===== src/rtl/rf_pkg.sv =====
// -----------------------------------------------------------------------------
// rf_pkg
// Shared definitions for the parametrised register file:
//   - wop_e        : write-operation encodings carried on WOP
//   - addr_class_e : classification of an address (general / zero / illegal)
//   - classify_addr: maps an address to its class for a given NREG and AW
// -----------------------------------------------------------------------------
package rf_pkg;

   typedef enum logic [1:0] {
      WOP_LOAD = 2'b00,
      WOP_INC  = 2'b01,
      WOP_DEC  = 2'b10,
      WOP_CLR  = 2'b11
   } wop_e;

   typedef enum logic [1:0] {
      ADDR_GENERAL = 2'b00,
      ADDR_ZERO    = 2'b01,
      ADDR_ILLEGAL = 2'b10
   } addr_class_e;

   // The top address (all ones) is the hard-wired zero register; it is tested
   // first so it can never be mistaken for a general or illegal address.
   function automatic addr_class_e classify_addr(input int unsigned addr,
                                                 input int unsigned nreg,
                                                 input int unsigned aw);
      int unsigned zero_addr;
      zero_addr = (32'd1 << aw) - 32'd1;
      if (addr == zero_addr) begin
         return ADDR_ZERO;
      end else if (addr < nreg) begin
         return ADDR_GENERAL;
      end else begin
         return ADDR_ILLEGAL;
      end
   endfunction

endpackage


===== src/rtl/rf_next_val.sv =====
// -----------------------------------------------------------------------------
// rf_next_val
// Combinational next-value calculator for one register.
// Ports:
//   cur_i  in  WIDTH  current register value
//   wop_i  in  wop_e  write operation (load / inc / dec / clear)
//   in_i   in  WIDTH  load data
//   nxt_o  out WIDTH  value the register takes if the operation executes
// Increment and decrement wrap modulo 2**WIDTH; no carry or borrow is kept.
// -----------------------------------------------------------------------------
module rf_next_val
   import rf_pkg::*;
#(
   parameter int unsigned WIDTH = 8
) (
   input  logic [WIDTH-1:0] cur_i,
   input  wop_e             wop_i,
   input  logic [WIDTH-1:0] in_i,
   output logic [WIDTH-1:0] nxt_o
);

   always_comb begin
      case (wop_i)
         WOP_LOAD: nxt_o = in_i;
         WOP_INC:  nxt_o = cur_i + WIDTH'(1);
         WOP_DEC:  nxt_o = cur_i - WIDTH'(1);
         default:  nxt_o = '0;
      endcase
   end

endmodule


===== src/rtl/reg_file_param.sv =====
// -----------------------------------------------------------------------------
// reg_file_param
// NREG general registers of WIDTH bits plus a hard-wired zero register at the
// top address. One write port (load / increment / decrement / clear all) and
// two registered read ports with write-first forwarding.
// Ports:
//   CLK      in  1      clock, rising edge
//   RST      in  1      asynchronous active-high reset
//   WE       in  1      write strobe
//   WOP      in  2      write operation (see rf_pkg::wop_e)
//   WADDR    in  AW     write address (ignored for clear all)
//   IN       in  WIDTH  load data
//   RADDR_A  in  AW     read address, port A
//   RADDR_B  in  AW     read address, port B
//   OUT_A    out WIDTH  registered read data, port A
//   OUT_B    out WIDTH  registered read data, port B
//   ERR      out 1      registered one-cycle illegal-address pulse
// -----------------------------------------------------------------------------
module reg_file_param
   import rf_pkg::*;
#(
   parameter int unsigned WIDTH = 8,
   parameter int unsigned NREG  = 3,
   parameter int unsigned AW    = 2
) (
   input  logic             CLK,
   input  logic             RST,
   input  logic             WE,
   input  logic [1:0]       WOP,
   input  logic [AW-1:0]    WADDR,
   input  logic [WIDTH-1:0] IN,
   input  logic [AW-1:0]    RADDR_A,
   input  logic [AW-1:0]    RADDR_B,
   output logic [WIDTH-1:0] OUT_A,
   output logic [WIDTH-1:0] OUT_B,
   output logic             ERR
);

   // The zero register occupies the top address, so at most 2**AW-1 general
   // registers fit in the address space.
   if (WIDTH < 1 || NREG < 1 || NREG > (2**AW) - 1) begin : g_bad_params
      $error("reg_file_param: need WIDTH>=1 and 1 <= NREG <= 2**AW-1");
   end

   wop_e             wop;
   addr_class_e      wcls, acls, bcls;
   logic             wr_gen, wr_clr;
   logic [WIDTH-1:0] cur_val, nxt_val;

   logic [WIDTH-1:0] regs_q [NREG];
   logic [WIDTH-1:0] regs_d [NREG];
   logic [WIDTH-1:0] out_a_q, out_a_d;
   logic [WIDTH-1:0] out_b_q, out_b_d;
   logic             err_q, err_d;

   assign wop  = wop_e'(WOP);
   assign wcls = classify_addr(32'(WADDR),   NREG, AW);
   assign acls = classify_addr(32'(RADDR_A), NREG, AW);
   assign bcls = classify_addr(32'(RADDR_B), NREG, AW);

   assign wr_clr = WE && (wop == WOP_CLR);
   assign wr_gen = WE && (wop != WOP_CLR) && (wcls == ADDR_GENERAL);

   // Current value of the write target; zero/illegal targets never reach the
   // array, so their value is irrelevant.
   // NOTE: every signal driven in always_comb gets a default before any
   // conditional assignment, otherwise a latch is inferred.
   always_comb begin
      cur_val = '0;
      for (int i = 0; i < int'(NREG); i++) begin
         if (WADDR == AW'(i)) begin
            cur_val = regs_q[i];
         end
      end
   end

   rf_next_val #(
      .WIDTH (WIDTH)
   ) u_next_val (
      .cur_i (cur_val),
      .wop_i (wop),
      .in_i  (IN),
      .nxt_o (nxt_val)
   );

   // Post-write image of the whole array. Clear all reaches every entry in
   // the same cycle; a dropped (illegal or zero-register) write leaves all
   // entries untouched.
   always_comb begin
      for (int i = 0; i < int'(NREG); i++) begin
         if (wr_clr) begin
            regs_d[i] = '0;
         end else if (wr_gen && (WADDR == AW'(i))) begin
            regs_d[i] = nxt_val;
         end else begin
            regs_d[i] = regs_q[i];
         end
      end
   end

   // Reads select from the post-write image, which gives write-first
   // forwarding. Zero-register and illegal addresses match no entry and
   // fall through to 0.
   always_comb begin
      out_a_d = '0;
      out_b_d = '0;
      for (int i = 0; i < int'(NREG); i++) begin
         if (RADDR_A == AW'(i)) begin
            out_a_d = regs_d[i];
         end
         if (RADDR_B == AW'(i)) begin
            out_b_d = regs_d[i];
         end
      end
   end

   // Clear all never flags, whatever WADDR holds.
   assign err_d = (WE && (wop != WOP_CLR) && (wcls == ADDR_ILLEGAL))
                || (acls == ADDR_ILLEGAL)
                || (bcls == ADDR_ILLEGAL);

   // NOTE: state is updated with non-blocking assignments so every flop
   // samples pre-edge values regardless of statement order.
   // NOTE: the register array is built from flops (not RAM) and is reset
   // entry by entry, because reset and clear all must both reach every
   // entry at once.
   always_ff @(posedge CLK or posedge RST) begin
      if (RST) begin
         for (int i = 0; i < int'(NREG); i++) begin
            regs_q[i] <= '0;
         end
         out_a_q <= '0;
         out_b_q <= '0;
         err_q   <= 1'b0;
      end else begin
         regs_q  <= regs_d;
         out_a_q <= out_a_d;
         out_b_q <= out_b_d;
         err_q   <= err_d;
      end
   end

   assign OUT_A = out_a_q;
   assign OUT_B = out_b_q;
   assign ERR   = err_q;

endmodule


===== config.mk =====
export PLATFORM = ihp-sg13g2
export DESIGN_NAME = reg_file_param
export DESIGN_NICKNAME = d
export VERILOG_FILES = /design/src/rtl/rf_pkg.sv /design/src/rtl/rf_next_val.sv /design/src/rtl/reg_file_param.sv
export SDC_FILE = /design/constraint.sdc
export NUM_CORES = 1
export LEC_CHECK = 0
export BUFFER_PORTS_ARGS = -buffer_cell sg13g2_buf_2
export CAP_MARGIN = 30
export CORE_ASPECT_RATIO = 0.6
export CORE_UTILIZATION = 45
export DETAILED_ROUTE_END_ITERATION = 16
export PLACE_DENSITY = 0.64
export SYNTH_ARGS = -nofsm -noshare
export SYNTH_HDL_FRONTEND = slang
export SYNTH_SLANG_ARGS = --single-unit

===== constraint.sdc =====
create_clock -name CLK -period 3.3 [get_ports CLK]
set_input_delay 0.66 -clock CLK [delete_from_list [all_inputs] [get_ports CLK]]
set_output_delay 0.66 -clock CLK [all_outputs]
set_load 0.005 [all_outputs]

# Word level (Yosys, flattened, before mapping)
# Index checks and enable logic that the tools add are counted.
dict set report op_classes {
  n_addsub 2
  order_cmp 3
  eq_ne 16
  n_mux 22
  reduce_logical 14
}
# cell count
set ops {}
lappend ops {{8-bit two-way mux} 15}
lappend ops {{8-bit one-hot mux with 3 select lines} 1}
lappend ops {{2-bit == test (second input constant)} 11}
lappend ops {{2-bit two-way mux} 6}
lappend ops {{2-bit zero test} 5}
lappend ops {{8-bit by 1-bit adder with 8-bit output (second input constant)} 1}
lappend ops {{2-bit by 1-bit == test with 1-bit output (second input constant)} 4}
lappend ops {{8-bit by 1-bit subtractor with 8-bit output (second input constant)} 1}
lappend ops {{1-bit logical AND} 7}
lappend ops {{2-bit < comparator (second input constant)} 3}
lappend ops {{1-bit logical OR} 2}
lappend ops {{2-bit inequality test (second input constant)} 1}
dict set report word_totals {
  regBits 41
  input_bits 19
  wordCells 63
}

# Depth between registers and ports, before layout
# Gate-level depths: netlist (run 1).
dict set report logic_depth {
  depth_word 11
  depth_mapped 11
}

# Hierarchy
# From an unflattened synthesis (run 1), not the netlist that was laid out.
dict set report hier_totals {
  hier_cells 295
  area_unflattened_um2 4418.7
}
# mod instances cells_each area_per_inst_um2
set modules_own_cells {}
lappend modules_own_cells {reg_file_param 1 218 3653.1}
lappend modules_own_cells {rf_next_val 1 77 765.6}

# Worst setup path after synthesis (run 1)
# OpenSTA, ideal clock, no wires.
dict set report synth_timing {
  kind {input to register}
  startpoint {input port WADDR[0]}
  endpoint {register out_a_q[4], in the netlist OUT_A[4]}
  setup_ns 0.120
  arrival_ns 1.941
  t_required_ns 3.180
  setup_slack_ns 1.239
  cell_stages 11
  path_buffers 3
  cell_sequence {buf_8 > nor2b_2 > buf_8 > a22oi_1 > buf_4 > nor4_2 > mux2_1 > a221oi_1 > a21o_1 > mux2_1 > o21ai_1}
}
dict set report synth_between {
  elab_chain_len 11
  elab_cells_between_ends 27
  cone_classes {2 x add/sub; 1 x order compare; 3 x eq/ne; 15 x mux; 6 x reduce/logical}
}
# element line_no
set synth_rtl {}
lappend synth_rtl {{start: declaration} reg_file_param.sv:30} ;# input logic [AW-1:0] WADDR,
lappend synth_rtl {{2-bit zero test / 2-bit < comparator (equally long branches)} {reg_file_param.sv:71, reg_file_param.sv:93, rf_pkg.sv:32}}
lappend synth_rtl {{8-bit two-way mux / 2-bit two-way mux (equally long branches)} {reg_file_param.sv:71, rf_pkg.sv:32}}
lappend synth_rtl {{8-bit two-way mux / 2-bit two-way mux (equally long branches)} {reg_file_param.sv:71, rf_pkg.sv:30}}
lappend synth_rtl {{8-bit two-way mux / 2-bit zero test (equally long branches)} {reg_file_param.sv:71, reg_file_param.sv:62}}
lappend synth_rtl {{8-bit by 1-bit subtractor with 8-bit output, or another cell as far along} rf_next_val.sv:26} ;# WOP_DEC: nxt_o = cur_i - WIDTH'(1);
lappend synth_rtl {{8-bit one-hot mux with 3 select lines / 1-bit logical AND (equally long branches)} {rf_next_val.sv:23, reg_file_param.sv:93}}
lappend synth_rtl {{8-bit two-way mux} reg_file_param.sv:93} ;# end else if (wr_gen && (WADDR == AW'(i))) begin
lappend synth_rtl {{8-bit two-way mux} reg_file_param.sv:91} ;# if (wr_clr) begin
lappend synth_rtl {{8-bit two-way mux (2 in a row)} reg_file_param.sv:108} ;# if (RADDR_A == AW'(i)) begin
lappend synth_rtl {{8-bit two-way mux (*)} reg_file_param.sv:108}
lappend synth_rtl {{via out_a_d[4]} reg_file_param.sv:52} ;# logic [WIDTH-1:0] out_a_q, out_a_d;
lappend synth_rtl {{end signal: assignment} reg_file_param.sv:137} ;# out_a_q <= out_a_d;
lappend synth_rtl {{end: declaration} reg_file_param.sv:52}
# Mark *: on every way through the listed nets, which the timed path passes. The rest lies on a longest branch.

# Worst setup path in the final report (run 1)
dict set report layout_timing {
  startpoint {input port WADDR[1]}
  endpoint {register out_b_q[4], in the netlist OUT_B[4]}
}
dict set report layout_between {
  elab_chain_len 11
  elab_cells_between_ends 27
  cone_classes {2 x add/sub; 1 x order compare; 3 x eq/ne; 15 x mux; 6 x reduce/logical}
}
# element line_no
set layout_rtl {}
lappend layout_rtl {{2-bit zero test / 2-bit < comparator (equally long branches)} {reg_file_param.sv:71, reg_file_param.sv:93, rf_pkg.sv:32}}
lappend layout_rtl {{8-bit two-way mux / 2-bit two-way mux (equally long branches)} {reg_file_param.sv:71, rf_pkg.sv:32}}
lappend layout_rtl {{8-bit two-way mux / 2-bit two-way mux (equally long branches)} {reg_file_param.sv:71, rf_pkg.sv:30}}
lappend layout_rtl {{8-bit two-way mux / 2-bit zero test (equally long branches)} {reg_file_param.sv:71, reg_file_param.sv:62}}
lappend layout_rtl {{8-bit by 1-bit subtractor with 8-bit output, or another cell as far along} rf_next_val.sv:26}
lappend layout_rtl {{8-bit one-hot mux with 3 select lines / 1-bit logical AND (equally long branches)} {rf_next_val.sv:23, reg_file_param.sv:93}}
lappend layout_rtl {{8-bit two-way mux} reg_file_param.sv:93}
lappend layout_rtl {{8-bit two-way mux} reg_file_param.sv:91}
lappend layout_rtl {{8-bit two-way mux (2 in a row)} reg_file_param.sv:111} ;# if (RADDR_B == AW'(i)) begin
lappend layout_rtl {{8-bit two-way mux (*)} reg_file_param.sv:111}
lappend layout_rtl {{via out_b_d[4]} reg_file_param.sv:53} ;# logic [WIDTH-1:0] out_b_q, out_b_d;
lappend layout_rtl {{end signal: assignment} reg_file_param.sv:138} ;# out_b_q <= out_b_d;
lappend layout_rtl {{end: declaration} reg_file_param.sv:53}
# Marked as above.

==> results of run 1 <==
[kinds of logic after synthesis]
group	Yosys count	share of synthesized area (%)
other	1	0.152
buffers and inverters	33	6.05
AO/OA/AOI/OAI	71	15.2
XOR/XNOR	2	0.609
flip-flops	40	41.1
multiplexers	26	10.3
AND/OR/NAND/NOR	141	26.6
[where the power goes]
group          switching (mW)  internal, mW
clock network           0.105        0.0998
logic                   0.153         0.119
registers              0.0212         0.749
[worst paths after layout]
check | endpoint | slack (ns) | cells after the start
worst max-delay path | OUT_B[4] | 0.85 | 11
worst min-delay path | regs_q[23] | 0.37 | 2
worst max register to register | OUT_B[6] | 1.46 | 9
worst min register to register | regs_q[23] | 0.37 | 2
max in group asynchronous | regs_q[0] | 1.93 | 5
min in group asynchronous | OUT_A[5] | 0.72 | 2
[placed cells by master, fill, tap and decap left out, types with 6 or more instances in the layout]
master	count
a21o_1	6
a21oi_1	19
a22oi_1	14
and2_1	16
buf_1	23
buf_2	34
buf_4	9
dfrbpq_1	40
inv_1	14
mux2_1	25
nand2_1	28
nand2b_1	8
nand3_1	26
nand4_1	7
nor2_1	23
nor2b_1	10
nor3_1	6
o21ai_1	26
[worst max-delay path: stages]
cell and delay (ns):
buf_2 0.07, buf_1 0.17, buf_1 0.16, mux2_1 0.12, a22oi_1 0.20, nor4_2 0.42
mux2_1 0.26, a221oi_1 0.15, a21o_1 0.19, mux2_1 0.11, o21ai_1 0.06
[metrics by stage]
stage	utilization, %	std cells	hold WS, ns
6_report	51.6	362	0.371
5_1_grt	51.6	362	0.386
4_1_cts	51.6	362	0.365
3_5_place_dp	50.3	353	0.331
3_3_place_gp	50.3	353	0.344
2_1_floorplan	-	314	0.302
[flip-flops by register name (all words and copies together) (netlist names)]
signal  cells
regs_q     24
OUT_A       8
OUT_B       8
[cell type report]
class                      instances  area (um2)  area share (%)
inverter                          15        83.5            1.61
clock buffer                       9         131            2.53
multi-input combinational        240        2510            48.6
sequential                        40        1960            37.9
tie                                1        7.26           0.140
timing repair buffer              57         475            9.19
[metal layers]
metal | wire length, um | up-vias | part of all wire [%] | global-route usage, %
Metal5 | 28 | - | 0.27 | 0
Metal4 | 156 | 4 | 1.5 | 0
Metal3 | 5320 | 57 | 51 | 14.0
Metal2 | 4870 | 1118 | 47 | 16.6
Metal1 | - | 1242 | - | -
==> run metrics, run 1 <==
YS warnings=1; Slew Viols, Final=0; die height=115 um; reg-to-reg startpoint=regs_q[0]; largest net degree at the start of global routing=9; routed via count=2421; htree depth=3; Die Footprint=19300 um2; post-synth net total=333; Clock Path Buffers=2; Starting Density=47.6%; Power, Total=1.25 mW; num rows=20; Final nets=383; Post-DP HPWL=8.44 mm; Avg Inst Size Synth=15.2 um2; post-synthesis sequential area ratio=41.1%; Crit path arrival time=2.57 ns; ys flop type=dfrbpq_1; hold_sp=regs_q[23]; Area Growth Syn to Fin=8.41%; Clock Sinks=40; Post-CTS Setup Repair Bufs=0; Reg clk slew, reported paths=0.04 ns; starting DRC count in detailed routing=163; Die X-Extent=168 um; post-synth design cell area=4770 um2; final-report hold violation count=0; pre-CTS WS=0.635 ns; crit path from=WADDR[1]; DRC Markers=0; crit path max fanout=8; Core ar.=10000 um2; part of the cycle the worst path needs=74.4%; most common library cells after synthesis=dfrbpq_1, nand2_1, nand3_1, o21ai_1, mux2_1; Ports=36; Root Driver=buf_4; clock skew=0.0104 ns; CP endpoint kind=flip-flop; worst slew pin tran=0.434 ns; Inserted Clock Buffers=9; initial antenna violation count=0; Synth area leaders=dfrbpq_1, mux2_1, nand3_1; unrepaired setup endpoints after global routing=false; Rel. slew slack=82.7%; share of cells above drive strength 1=13.3%; Critical Path Start Type=input port; CTS tree=done; outcome=complete, no violations; Worst Setup Path Type=input port to flip-flop; #FFs+latches synth=40; Hold Crit Class=flip-flop to flip-flop; Routed Antenna Nets=0; vias per cell=6.69; Yosys top cell by area=dfrbpq_1; vias in the first global route=2510; Synth top area share=41.1%; Fillers=605; Synth Instances=314; First-pass DRT Iterations=6; Yosys cell types=32; setup violators final=0; PnR worst setup slack=0.845 ns; GRT Resource Usage Total=7.58%; max-fanout violation count=0; Leakage=320 nW; design area=5170 um2; Tap Cells=0; first-pass GRT wire length=16.3 mm; GRT Residual Overflow=0; post-layout min period=2.45 ns; # diodes=0; RePlAce Congestion=0.491; latest clock arrival within the worst-skew pair=0.23 ns; PortBufs=34; Critical Path RT=3.41 ns; Max Fclk=407 MHz; final WL=10.4 mm; Avg WL per Cell=28.7 um; Final TNS setup=0 ns; CTS-repair resized insts=0; number of max-cap violations=0; cts hold-fix bufs=0; most common cell in the netlist=dfrbpq_1; area post-placement=5040 um2; Power Density=241 nW/um2; VDD IR max=2.54 mV
(Power assumes the default switching activity.)
==> inputs of run 2 (changes only) <==
PLACE_DENSITY = 0.67   (was 0.64)
clock period = 2 ns   (was 3.3 ns; I/O delays follow)
==> run metrics, run 2 (synthesis results as in run 1) <==
outcome=complete, no violations; latest clock arrival within the worst-skew pair=0.22 ns (about the same); vias per cell=6.43 (-3.9%); max reg flops=24 (unchanged); clock skew=0.00886 ns (-0.00159 ns); Crit path arrival time=1.98 ns (-0.59 ns); hold_sp=regs_q[16]; Reg clk slew, reported paths=0.04 ns (about the same); part of the cycle the worst path needs=93.5%; initial antenna violation count=0 (unchanged); Root Driver=buf_4; Worst Setup Path Type=input port to flip-flop; Slowest-stage cell, CP=a221oi_1; Layout Utilization=53.8% (+2.2 points); largest register by flop count=regs_q; crit path max fanout=8 (unchanged); pre-CTS WS=-0.0749 ns (-0.709 ns); # diodes=0 (unchanged); CP endpoint kind=flip-flop; FF-to-FF End=OUT_B[2]; Slowest Stage Delay on Critical Path=0.27 ns (-0.15 ns); Post-DP HPWL=8.65 mm (+2.5%); most frequent cells in the layout=buf_1, dfrbpq_1, buf_2; setup violators final=0 (unchanged); crit path from=WADDR[1]; CP Cell Sequence=buf_2 > mux2_1 > a22oi_1 > buf_2 > buf_1 > a21oi_1 > mux2_1 > a221oi_1 > a21oi_1 > a22oi_1 > nand2_1; r2r setup slk=0.31 ns (-1.15 ns); Post-CTS Setup Repair Bufs=0 (unchanged); Clock Sinks=40 (unchanged); Power, Total=2.09 mW (+67%); Die X-Extent=168 um (unchanged); Critical Path Start Type=input port; RePlAce Congestion=0.505 (+2.8%); max-fanout violation count=0 (unchanged); Hold EP=regs_q[16]; final-report hold violation count=0 (unchanged); largest net degree at the start of global routing=9 (unchanged); VDD IR max=3.46 mV (+36%); post-layout min period=1.87 ns; Slew Viols, Final=0 (unchanged); DRC Markers=0 (unchanged); cts hold-fix bufs=0 (unchanged); R2R cell count=10 (+1); Final nets=412 (+7.6%); die height=115 um (unchanged); num rows=20 (unchanged); Tap Cells=0 (unchanged); Power Density=387 nW/um2 (+61%); first-pass GRT wire length=16.7 mm (+2.0%); starting DRC count in detailed routing=140 (-14%); CTS-repair resized insts=0 (unchanged); WHS Path Cells=2 (unchanged); Clock Path Buffers=2 (unchanged); reg-to-reg startpoint=regs_q[0]; Routed Antenna Nets=0 (unchanged); fin cells=391 (+8.0%); First-pass DRT Iterations=4 (-2); Hold Crit Class=flip-flop to flip-flop; Inserted Clock Buffers=9 (unchanged); Ports=36 (unchanged); Starting Density=47.6% (unchanged); PortBufs=34 (unchanged); vias in the first global route=2534 (+0.96%); routed via count=2513 (+3.8%); commonest non-fill, non-tap cell in the layout=buf_1; Die Footprint=19300 um2 (unchanged); Leakage=313 nW (-2.2%); CTS tree=done; Core ar.=10000 um2 (unchanged); Avg WL per Cell=27.0 um (-5.9%); Critical Path RT=2.11 ns (-1.30 ns); final WL=10.5 mm (+1.7%); unrepaired setup endpoints after global routing=false; PnR worst setup slack=0.131 ns (-0.714 ns); Area Growth Syn to Fin=13.0%; GRT Residual Overflow=0 (unchanged); Fillers=587 (-3.0%); share of cells above drive strength 1=13.8% (+0.55 points); Rel. slew slack=85.3% (+2.6 points); worst slew pin tran=0.368 ns (-0.0660 ns); DP Cell Count=382 (+8.2%); number of max-cap violations=0 (unchanged); GRT Resource Usage Total=7.69% (+0.11 points); htree depth=3 (unchanged); Max Fclk=535 MHz
## run 2: worst max-delay path by stage
stage	slack, ns	cells after the start	endpoint
5_1_grt	0.03	11	OUT_B[6]
4_1_cts	0.16	11	OUT_A[2]
2_1_floorplan	0.20	11	OUT_A[4]
3_5_place_dp	-0.07	11	OUT_A[2]
3_3_place_gp	-0.02	11	OUT_A[2]
6_report	0.13	11	OUT_B[2]
## run 2: worst max-delay path, delay by kind of cell
family | cells | cell delay [ns]
buffers and inverters | 3 | 0.40
muxes | 2 | 0.32
and+or+nand+nor | 1 | 0.07
AOI/OAI and AO/OA | 5 | 0.79
## run 2: through the flow
stage / area (um2) / setup TNS (ns) / hold slack (ns)
4_1_cts: 5390 / 0 / 0.351
3_3_place_gp: 5260 / -0.0395 / 0.339
5_1_grt: 5390 / 0 / 0.381
6_report: 5390 / 0 / 0.353
2_1_floorplan: 4770 / 0 / 0.302
3_5_place_dp: 5260 / -0.248 / 0.339
## run 2: where the power goes
part           internal (mW)  switching [mW]  total, mW
Clock                  0.165           0.173      0.338
Combinational          0.220           0.256      0.476
Sequential              1.24          0.0385       1.28
Total                   1.62           0.467       2.09
## run 2: area by class of cell
type | instances | area [um2] | share of cell area, %
Multi-Input combinational cell | 240 | 2510 | 46.6
Sequential cell | 40 | 1960 | 36.3
Clock buffer | 9 | 131 | 2.42
Tie cell | 1 | 7.26 | 0.135
Inverter | 15 | 83.5 | 1.55
Timing Repair Buffer | 86 | 697 | 12.9
## run 2: per-layer routing
layer | vias to the layer above | GRT usage (%) | wire length [um]
Metal5 | - | 0 | 0
Metal4 | 0 | 0.0755 | 265
Metal3 | 63 | 13.5 | 5190
Metal2 | 1147 | 17.8 | 5090
Metal1 | 1303 | - | -
==> inputs of run 3 (changes only) <==
REMOVE_ABC_BUFFERS = 1   (was unset)
==> run metrics, run 3 (synthesis results as in run 1) <==
outcome=complete, no violations; commonest non-fill, non-tap cell in the layout=buf_1; starting DRC count in detailed routing=176 (+26%); num rows=20 (unchanged); Clock power frac=16.3% (about the same); post-layout min period=1.90 ns (+0.0300 ns); max-fanout violation count=0 (unchanged); Tap Cells=0 (unchanged); latest clock arrival within the worst-skew pair=0.23 ns (about the same); WL Metal2=4.85 mm (-4.7%); Avg WL per Cell=27.2 um (+0.89%); Post-DP HPWL=8.54 mm (-1.3%); Max Fclk=527 MHz (-1.6%); Metal4 WL=492 um (+86%); Metal3 wire length=5.38 mm (+3.6%); final-report hold violation count=0 (unchanged); largest register by flop count=regs_q; Slowest-stage cell, CP=nand4_1; Inserted Clock Buffers=9 (unchanged); unrepaired setup endpoints after global routing=false; vias per cell=6.49 (+0.98%); pre-CTS WS=-0.0971 ns (-0.0221 ns); switching share of total power=22.4% (+0.055 points); initial antenna violation count=0 (unchanged); share of cells above drive strength 1=14.5% (+0.66 points); routed via count=2557 (+1.8%); final WL=10.7 mm (+1.7%); Power Density=385 nW/um2 (-0.67%); first-pass GRT wire length=17.0 mm (+1.9%); CTS tree=done; worst slew pin tran=0.379 ns (+0.0104 ns); Reg clk slew, reported paths=0.04 ns (about the same); # diodes=0 (unchanged); Slew Viols, Final=0 (unchanged); Die X-Extent=168 um (unchanged); First-pass DRT Iterations=4 (unchanged); max reg flops=24 (unchanged); crit path buf inv count=2 (-1); cts hold-fix bufs=0 (unchanged); clock skew=0.00686 ns (-0.00200 ns); DRC Markers=0 (unchanged); Clock Path Buffers=2 (unchanged); die height=115 um (unchanged); part of the cycle the worst path needs=95.0% (+1.5 points); Flop pwr share=60.8% (-0.2 points); setup violators final=0 (unchanged); Leakage=311 nW (-0.65%); Critical Path RT=2.11 ns (about the same); RePlAce Congestion=0.495 (-1.9%); Critical Path Start Type=input port; Starting Density=47.6% (unchanged); Logic pwr share=22.9% (about the same); most frequent cells in the layout=buf_1, buf_2, dfrbpq_1; Int Power=1.62 mW (about the same); CP Cell Sequence=buf_2 > mux2_1 > a22oi_1 > buf_1 > nand4_1 > or4_1 > and3_1 > o21ai_1 > mux2_1 > a21o_1; Root Driver=buf_4; Worst path top cell family by delay=simple AND/OR/NAND/NOR gates; Crit path arrival time=2.01 ns (+0.03 ns); Area Growth Syn to Fin=13.9%; Core ar.=10000 um2 (unchanged); Rel. slew slack=84.9% (-0.41 points); number of max-cap violations=0 (unchanged); largest net degree at the start of global routing=9 (unchanged); PortBufs=34 (unchanged); P_sw=0.469 mW (+0.35%); htree depth=3 (unchanged); CP endpoint kind=flip-flop; Final nets=415 (+0.73%); Die Footprint=19300 um2 (unchanged); PnR worst setup slack=0.101 ns (-0.0300 ns); vias in the first global route=2643 (+4.3%); Worst Setup Path Type=input port to flip-flop; Ports=36 (unchanged); Clock Sinks=40 (unchanged); Final TNS setup=0 ns (unchanged); most frequent CP cell=mux2_1; VDD IR max=5.39 mV (+56%); Routed Antenna Nets=0 (unchanged); Slowest Stage Delay on Critical Path=0.22 ns (-0.05 ns); Fillers=583 (-0.68%); crit path max fanout=8 (unchanged); GRT Residual Overflow=0 (unchanged); Hold Crit Class=flip-flop to flip-flop; GRT Resource Usage Total=7.93% (+0.25 points)
## run 3: metrics by stage
stage,hold WS (ns),instance area (um2),power [mW],instances,utilization [%]
after floorplan,0.302,4570,1.57,296,-
after global placement,0.340,5290,1.75,384,52.9
after detailed placement,0.337,5290,1.76,384,52.9
after CTS,0.350,5430,2.10,393,54.2
after global routing,0.378,5430,2.19,394,54.3
final,0.374,5430,2.09,394,54.3
## run 3: repair_timing
action                     4_1_cts  5_1_grt
gates resized for setup          0        1
setup buffers                    0        1
setup endpoints to repair        0        3
## run 3: cell type report
type / count / area [um2] / share of cell area [%]
Clock buffer: 9 / 131 / 2.40
Timing Repair Buffer: 89 / 738 / 13.6
Tie cell: 1 / 7.26 / 0.134
Sequential cell: 40 / 1960 / 36.1
Multi-Input combinational cell: 240 / 2510 / 46.3
Inverter: 15 / 83.5 / 1.54
## run 3: worst reg2reg max path: cells and delay by family (launching register included)
kind / cells / stage delay, ns
AOI/OAI and AO/OA: 3 / 0.39
buffers and inverters: 1 / 0.19
DFF: 1 / 0.19
muxes: 2 / 0.29
and+or+nand+nor: 3 / 0.55
## run 3: path summary, 6_finish.rpt
path	start	endpoint	slack, ns	cells after the start
setup / recovery	WADDR[1]	OUT_B[6]	0.10	10
hold / removal	regs_q[2]	regs_q[2]	0.37	2
setup reg to reg	regs_q[17]	OUT_B[6]	0.29	9
hold reg to reg	regs_q[2]	regs_q[2]	0.37	2
max in group asynchronous	RST	regs_q[23]	1.01	4
min in group asynchronous	RST	regs_q[21]	0.50	2
## run 3: layer usage
metal	global-route usage, %	part of all wire [%]	vias to the layer above
Metal2	18.0	45	1161
Metal1	-	-	1307
Metal3	14.0	50	89
Metal4	0.226	4.6	0
Metal5	0	0	-
## run 3: power groups by stage
stage                     Sequential, mW  Combinational [mW]  Clock, mW
after floorplan                     1.28               0.292          0
after global placement              1.29               0.461          0
after detailed placement            1.29               0.470          0
after CTS                           1.27               0.473      0.350
after global routing                1.28               0.534      0.381
final                               1.27               0.479      0.340
